[src/rtl/shift_word_receiver.sv]
// Serial-in, parallel-out receiver: frames MSB-first bits into WIDTH-bit words on a sync marker
// and presents them through a one-word valid/ready holding buffer with sticky error flags.
module shift_word_receiver #(
  parameter int unsigned WIDTH = 4
) (
  input  logic             clk,
  input  logic             rst,
  input  logic             sin,
  input  logic             sin_valid,
  input  logic             sync,
  output logic [WIDTH-1:0] q,
  output logic             q_valid,
  input  logic             q_ready,
  output logic             busy,
  output logic             overrun,
  output logic             frame_err,
  input  logic             clr_err
);

  localparam int unsigned CntW = (WIDTH > 2) ? $clog2(WIDTH) : 1;

  localparam logic [0:0] IDLE    = 1'b0;
  localparam logic [0:0] COLLECT = 1'b1;

  logic [0:0]       state_q, state_d;
  logic [WIDTH-1:0] sreg_q, sreg_d;
  logic [CntW-1:0]  cnt_q, cnt_d;
  logic [WIDTH-1:0] q_q, q_d;
  logic             q_valid_q, q_valid_d;
  logic             busy_q;
  logic             overrun_q, overrun_d;
  logic             frame_err_q, frame_err_d;

  logic [WIDTH-1:0] shifted;
  logic             complete;
  logic             frame_evt;
  logic             overrun_evt;

  assign shifted = {sreg_q[WIDTH-2:0], sin};

  always_comb begin
    state_d   = state_q;
    sreg_d    = sreg_q;
    cnt_d     = cnt_q;
    complete  = 1'b0;
    frame_evt = 1'b0;
    if (sin_valid) begin
      case (state_q)
        IDLE: begin
          // Unframed bits are dropped silently while waiting for sync.
          if (sync) begin
            sreg_d  = shifted;
            cnt_d   = CntW'(1);
            state_d = COLLECT;
          end
        end
        default: begin
          sreg_d = shifted;
          if (sync) begin
            frame_evt = 1'b1;
            cnt_d     = CntW'(1);
          end else if (cnt_q == CntW'(WIDTH - 1)) begin
            complete = 1'b1;
            cnt_d    = '0;
            state_d  = IDLE;
          end else begin
            cnt_d = cnt_q + CntW'(1);
          end
        end
      endcase
    end
  end

  always_comb begin
    q_d         = q_q;
    q_valid_d   = q_valid_q;
    overrun_evt = 1'b0;
    if (complete) begin
      if (!q_valid_q || q_ready) begin
        q_d       = shifted;
        q_valid_d = 1'b1;
      end else begin
        overrun_evt = 1'b1;
      end
    end else if (q_valid_q && q_ready) begin
      q_valid_d = 1'b0;
    end
  end

  // A new error event in the same cycle as clr_err keeps the flag set.
  assign overrun_d   = (overrun_q & ~clr_err) | overrun_evt;
  assign frame_err_d = (frame_err_q & ~clr_err) | frame_evt;

  always_ff @(posedge clk or posedge rst) begin
    if (rst) begin
      state_q     <= IDLE;
      sreg_q      <= '0;
      cnt_q       <= '0;
      q_q         <= '0;
      q_valid_q   <= 1'b0;
      busy_q      <= 1'b0;
      overrun_q   <= 1'b0;
      frame_err_q <= 1'b0;
    end else begin
      state_q     <= state_d;
      sreg_q      <= sreg_d;
      cnt_q       <= cnt_d;
      q_q         <= q_d;
      q_valid_q   <= q_valid_d;
      busy_q      <= (state_d == COLLECT);
      overrun_q   <= overrun_d;
      frame_err_q <= frame_err_d;
    end
  end

  assign q         = q_q;
  assign q_valid   = q_valid_q;
  assign busy      = busy_q;
  assign overrun   = overrun_q;
  assign frame_err = frame_err_q;

endmodule

[config.mk]
export PLATFORM = asap7
export DESIGN_NAME = shift_word_receiver
export DESIGN_NICKNAME = d
export VERILOG_FILES = /design/src/rtl/shift_word_receiver.sv
export SDC_FILE = /design/constraint.sdc
export NUM_CORES = 1
export LEC_CHECK = 0
export BUFFER_PORTS_ARGS = -buffer_cell BUFx2_ASAP7_75t_R
export CAP_MARGIN = 25
export CORE_MARGIN = 0.75
export CORE_UTILIZATION = 35
export CORNER = BC
export DETAILED_ROUTE_END_ITERATION = 7
export PLACE_DENSITY = 0.56
export SYNTH_ARGS = -nofsm -noshare
export SYNTH_HDL_FRONTEND = slang
export SYNTH_SLANG_ARGS = --single-unit
[constraint.sdc]
# times in ps, capacitances in fF
create_clock -name clk -period 350 [get_ports clk]
set_clock_uncertainty 5 [all_clocks]
set_input_delay 52.5 -clock clk [delete_from_list [all_inputs] [get_ports clk]]
set_output_delay 52.5 -clock clk [all_outputs]
set_load 5 [all_outputs]
# Word level (Yosys, flattened, before mapping)
# Cells that the tools add are included.
word_totals:
  regBits: 13
  input_bits: 7
  output_inout_bits: 8
  elab_cells: 44
op_classes:
  addsub: 1
  eq_ne: 2
  muxes: 21
  bitwise: 5
  reduce_logical: 8
op_table:
  columns: ["cell", "n"]
  rows:
  - ["two-way mux 1 bit", 15]
  - ["two-way mux 2 bit", 4]
  - ["two-way mux 3 bit", 2]
  - ["AND reduction 2 bit", 3]
  - ["nonzero test 2 bit", 2]
  - ["adder 2 x 1 -> 2 bit (second input constant)", 1]
  - ["AND 1 bit", 2]
  - ["equality test 2 bit (second input constant)", 1]
  - ["!= test 2 x 1 -> 1 bit (second input constant)", 1]
  - ["bitwise OR 1 bit", 2]
  - ["logical AND 1 bit", 1]
  - ["logical NOT 1 bit", 1]
  - ["logical OR 1 bit", 1]
  - ["inverter 1 bit", 1]

# Logic depth before layout (Yosys ltp)
# Gate-level depths: netlist of the first run.
logic_depth:
  ltp_word: 7
  depth_mapped: 5
  ltp_nobuf: 4

# Worst setup path before layout of the first run
# Ideal clock, no wire load.
synth_path:
  kind: "input to register"
  start: "input port sync"
  end: "register q_q[1] (netlist: q[1])"
  setup_time_ps: 14.6
  arrival_time_ps: 143.3
  required_ps: 330.4
  slack_ps: 187.0
  path_stages: 5
  path_buffers: 1
  cell_sequence: "OR2x2 > OR5x1 > BUFx6f > NAND2x1 > OA21x2"
synth_between:
  elab_chain_len: 4
synth_rtl:
  columns: ["element", "line_no", "rtl"]
  rows:
  - ["from (decl)", "10", "input logic sync,"]
  - ["two-way mux 1 bit", "59", "if (sync) begin"]
  - ["two-way mux 1 bit", "48", "case (state_q)"]
  - ["two-way mux 1 bit", "47", "if (sin_valid) begin"]
  - ["AND reduction 2 bit (no source line)", null, null]
  - ["to (signal assigned)", "108", "q_q <= q_d;"]
  - ["to (decl)", "28", "logic [WIDTH-1:0] q_q, q_d;"]
# No other way between the ends.
# A chain may end at the register's enable or synchronous reset.

# Worst setup path in the final report of the first run
layout_path:
  start: "register busy_q (netlist: busy)"
  end: "output port busy"
layout_rtl:
  columns: ["element", "line_no", "rtl"]
  rows:
  - ["from (decl)", "30", "logic busy_q;"]
  - ["from (signal assigned)", "110", "busy_q <= (state_d == COLLECT);"]
  - ["to (decl)", "14", "output logic busy,"]
# No word-level cell between the ends.

==> results of run 1 <==
## report_power, final
group / internal [µW] / switching, µW
combinational: 41.4 / 50.4
clock: 15.2 / 18.3
sequential: 80.5 / 17.9
## per-stage QoR
stage                     cells  setup WS (ps)
after floorplan              74            187
after global placement      123            159
after detailed placement    123            158
after CTS                   127            167
after global routing        127            163
final                       127            168
## worst max-delay path, delay by kind of cell, from the launching register on
kind     cells  cell delay [ps]
buf+inv      2               42
flops        1               52
## worst paths after layout
| path | cells past startpoint | endpoint | from | slack [ps] |
|---|---|---|---|---|
| setup / recovery | 2 | busy | busy | 168 |
| min in group asynchronous | 2 | q[3] | rst | 31 |
| setup reg to reg | 4 | q[1] | busy | 172 |
| hold / removal | 2 | overrun | clr_err | 21 |
| hold reg to reg | 1 | overrun | overrun | 34 |
| max in group asynchronous | 2 | sreg_q[0] | rst | 295 |
## routing by layer
| metal | part of all wire, % | up-vias | GRT usage, % | wire length, µm |
|---|---|---|---|---|
| M1 | - | 238 | - | - |
| M2 | 40 | 295 | 8.65 | 53 |
| M3 | 45 | 26 | 7.89 | 59 |
| M4 | 6.9 | 13 | 2.50 | 9 |
| M5 | 6.9 | 0 | 2.80 | 9 |
| M6 | 0 | 0 | 0 | 0 |
| M7 | 0 | - | 0 | 0 |
## cells by family (layout without fill, tap and decap cells)
| logic type | Yosys count | count (layout) | share of synthesized area [%] |
|---|---|---|---|
| flops | 13 | 13 | 54.8 |
| compound gates | 15 | 15 | 18.5 |
| other cells | 1 | 13 | 0.486 |
| simple gates | 16 | 16 | 16.9 |
| buf+inv | 17 | 34 | 9.40 |
## flip-flops by register name, indices dropped and copies added, names as in the netlist
name / flops
q: 4
q_valid: 1
sreg_q: 3
cnt_q: 2
overrun: 1
busy: 1
frame_err: 1
## final cells by class
class	count	area share [%]
clock buffer	4	2.48
inverter	16	5.96
multi-input combinational	31	27.1
sequential	13	42.0
tap	36	8.94
tie	13	4.84
timing repair buffer	14	8.70
## cell usage in the layout, fill, tap and decap left out, types with 2 or more instances in the layout
master       count
BUFx2           18
INVx1           16
DFFASRHQNx1     13
TIEHIx1         13
NAND2x1          8
OA21x2           7
OAI21x1          3
OR2x2            2
==> impl_metrics.toml, run 1 <==
[yosys]
synth.largest_area_cell = "DFFASRHQNx1"
netlist_area_um2 = 9.00
synth.distinct_cells = 19
synth_seq_area_share_pct = 54.8
syn_inst = 62
synth-seq-cells = 13
yosys.cell_count.top_type = "INVx1"
ys.flop_type = "DFFASRHQNx1"
avgSynthCellArea_um2 = 0.145
async_flop_share_pct = 100
synth_top_area_share_pct = 54.8
synth_commonest_cells = "INVx1 (16), DFFASRHQNx1 (13), NAND2x1 (8), OA21x2 (7), OAI21x1 (3)"
synthTopCellsByArea = "DFFASRHQNx1 (55%), OA21x2 (7.9%), INVx1 (7.8%)"
yosys_warnings = 1

[clock_tree]
cts_root_buf = "BUFx2"
cts_setup_buffers = 0
cts_resized = 0
cts_tree = "done"
postCtsHoldBufs = 0
clk_pin_slew_ps = 18
clk_latency_ps = 31
cts_max_path_buffers = 2
cts_buffers = 3
h-tree-depth = 1
clock-sinks = 13

[power_and_ir_drop]
irDropWorstVdd_mv = 4.69
finalPower_uw = 224
power_leakage_uw = 0.00520
power.density_cell_area_nw_per_um2 = 19100

[placement]
placed_cell_area_um2 = 11.4
portBuffers = 14
gp_congestion = 0.460
dp_hpwl_um = 107

[timing]
holdWs_ps = 20.9
rsz0062_at_grt = "false"
finalSetupViolations = 0
period_minus_slack_ps = 182
max_freq_ghz = 5.48
final_hold_viol_count = 0
period_share_pct = 52.1
slew_headroom_pct = 76.4
maxSlewViolCount = 0
tightest_slew_ps = 75.6
setup-tns-final_ps = 0

[final_layout]
num-nets-final = 99
area_delta_synth_final_pct = 30.5
multi_input_area_um2 = 3.18
antenna_cells = 0
ff_latch_area_um2 = 4.93
finalCoreUtilization_pct = 48.1
final_layout_size_suffix_gt1_share_pct = 31.9
final_cell_area_um2 = 11.7
nFillCells = 127

[die]
num_rows = 18
die_w_um = 6.57
die_h_um = 6.57
die_area_um2 = 43.2
initial_core_util_pct = 36.9
ios = 15
core_area_um2 = 24.4

[worst_hold_path]
hold_class = "in -> reg"

[drt]
drt_wl_total_um = 131
via_per_inst = 4.50
firstDrtPassIters = 2
drt-initial-drc-count = 1
vias = 572
drc_errors = 0
post_drt_wl_per_cell_um = 1.03
final_antenna_net_count = 0

[global_route]
grt_pass1_vias = 571
grt_use_total_pct = 4.38
grt_max_degree = 14
gr-total-overflow = 0
grt_pass1_wl_um = 225

[setup_path]
critPathSlowestCell = "DFFASRHQNx1"
cp-end-kind = "output pin"
worstPathRequired_ps = 293
cp-start-kind = "flop"
criticalPathCategory = "reg -> out"
max_stage_delay_ps = 52
crit_fanout = 4
path_cells = "INVx1, BUFx2"
crit_arrival_ps = 125

[flow_run]
maxCapViolations = 0

[run_status]
status = "finished, final reports clean"
(Power assumes the default switching activity.)
==> inputs of run 2 (changes only) <==
--- a/config.mk
+++ b/config.mk
@@ -11,7 +11,7 @@
 export CORE_UTILIZATION = 35
 export CORNER = BC
 export DETAILED_ROUTE_END_ITERATION = 7
-export PLACE_DENSITY = 0.56
+export PLACE_DENSITY = 0.58
 export SYNTH_ARGS = -nofsm -noshare
 export SYNTH_HDL_FRONTEND = slang
 export SYNTH_SLANG_ARGS = --single-unit
==> constraint.sdc (replaced) <==
# times in ps, capacitances in fF
create_clock -name clk -period 152 [get_ports clk]
set_clock_uncertainty 5 [all_clocks]
set_input_delay 22.8 -clock clk [delete_from_list [all_inputs] [get_ports clk]]
set_output_delay 22.8 -clock clk [all_outputs]
set_load 5 [all_outputs]
==> run 2 against run 1 <==
Net effect: the flow now finishes with violations (setup timing); clock power grew to 3.5 times the previous value; core utilization is 3.9 points higher; non-clock buffer count is 9 higher; critical path type is now reg -> reg.
==> impl_metrics.toml, run 2 (synthesis gave the netlist of run 1 again) <==
[final_layout]
antenna_cells = 0
area_delta_synth_final_pct = 41.2
num-nets-final = 108
layout.cells.most_common = "BUFx2"
nFillCells = 153
final_cell_area_um2 = 12.7
layout_common_cells = "BUFx2 (18), INVx1 (15), DFFASRHQNx1 (13), TIEHIx1 (13)"
largest_reg_flops = 4
final_layout_size_suffix_gt1_share_pct = 40.0

[drt]
vias = 626
wl_m4_um = 9
via_per_inst = 4.60
drc_errors = 0
wl_m2_um = 55
drt-initial-drc-count = 1
dr_wl_m3_um = 68
drt_wl_total_um = 141
post_drt_wl_per_cell_um = 1.04
firstDrtPassIters = 2
final_antenna_net_count = 0

[run_status]
violations = "setup timing"
status = "finished with violations"

[timing]
period_share_pct = 102
tightest_slew_ps = 77.7
maxSlewViolCount = 0
rsz0062_at_grt = "true"
final_hold_viol_count = 0
slew_headroom_pct = 75.7
finalSetupViolations = 4
period_minus_slack_ps = 156
holdWs_ps = 0.793
max_freq_ghz = 6.42
setup_slack_ps = -3.77

[setup_path]
reg2reg_depth = 4
cp-end-kind = "flop"
reg2reg_to = "q[1]"
cp-start-kind = "flop"
criticalPathCategory = "reg -> reg"
critPathLaunch = "busy"
r2r_setup_slack_ps = -4
worstReg2RegStart = "busy"
worstPathRequired_ps = 166
crit_arrival_ps = 170
crit_fanout = 6

[die]
die_area_um2 = 43.2
die_w_um = 6.57
core_area_um2 = 24.4
ios = 15
die_h_um = 6.57
initial_core_util_pct = 36.9
num_rows = 18

[power_and_ir_drop]
power.density_cell_area_nw_per_um2 = 46300
power_leakage_uw = 0.00616
irDropWorstVdd_mv = 12.0

[placement]
portBuffers = 14
gp_congestion = 0.465
placed_cell_area_um2 = 12.0
dp_hpwl_um = 115

[worst_hold_path]
hold_class = "in -> async"

[clock_tree]
h-tree-depth = 1
cts_root_buf = "BUFx2"
clk_latency_ps = 31
clk_pin_slew_ps = 19
clock-sinks = 13
cts_tree = "done"
cts_buffers = 3
cts_max_path_buffers = 2

[global_route]
grt_max_degree = 14
grt_use_total_pct = 4.65
grt_pass1_wl_um = 248
grt_pass1_vias = 611
gr-total-overflow = 0

[flow_run]
maxCapViolations = 0
## run 2: cell types whose count changed in the layout (fill, tap and decap cells not counted)
cell,before,now
BUFx3,0,8
BUFx12,0,1
INVx1,16,15
INVx2,0,1
OR5x1,1,0
OR5x2,0,1
## run 2: timing repair
action	4_1_cts	5_1_grt
hold buffers	2	0
setup buffers	0	1
endpoints found under the hold margin	3	0
pin swaps	1	0
setup endpoints to repair	5	5
resized for setup	3	0
## run 2: layout make-up
type	count	area (µm²)	area share, %
Clock buffer	4	0.452	3.56
Inverter	16	0.714	5.63
Multi-Input combinational cell	31	3.19	25.1
Sequential cell	13	4.93	38.8
Tap cell	36	1.05	8.27
Tie cell	13	0.569	4.48
Timing Repair Buffer	23	1.79	14.1
## run 2: per-stage QoR
step	power [µW]	setup slack (ps)	std cells	TNS, ps	util [%]
2_1_floorplan	399	-10.5	74	-41.8	-
3_5_place_dp	467	-9.04	129	-34.8	49.0
6_report	588	-3.77	136	-12.9	52.0
3_3_place_gp	465	-6.64	129	-24.0	49.0
4_1_cts	586	-3.85	135	-13.2	51.7
5_1_grt	609	-7.26	136	-27.2	52.0
## run 2: per-layer routing
layer  share of wire [%]  vias up  track usage, %
M4                   6.4       15            1.80
M7                     0        -               0
M6                     0        0               0
M3                    48       29            8.58
M2                    39      326            10.1
M1                     -      256               -
M5                   5.7        0            2.48
## run 2: report_power, final
part           leakage (µW)  total (µW)  internal [µW]  switching (µW)
combinational       0.00425         258            122             135
sequential          0.00155         215            185            29.5
clock              0.000359         116           70.8            45.4
## run 2: worst max path at each step
stage                       to  depth (start not counted)
after floorplan           q[1]                          5
after global routing      q[1]                          4
after detailed placement  q[1]                          4
after global placement    q[0]                          4
final                     q[1]                          4
after CTS                 q[1]                          4
## run 2: critical path, stage by stage, from the launching register on
cell	delay [ps]
DFFASRHQNx1	44
OR2x2	21
OR5x2	45
NAND2x1	12
OA21x2	16
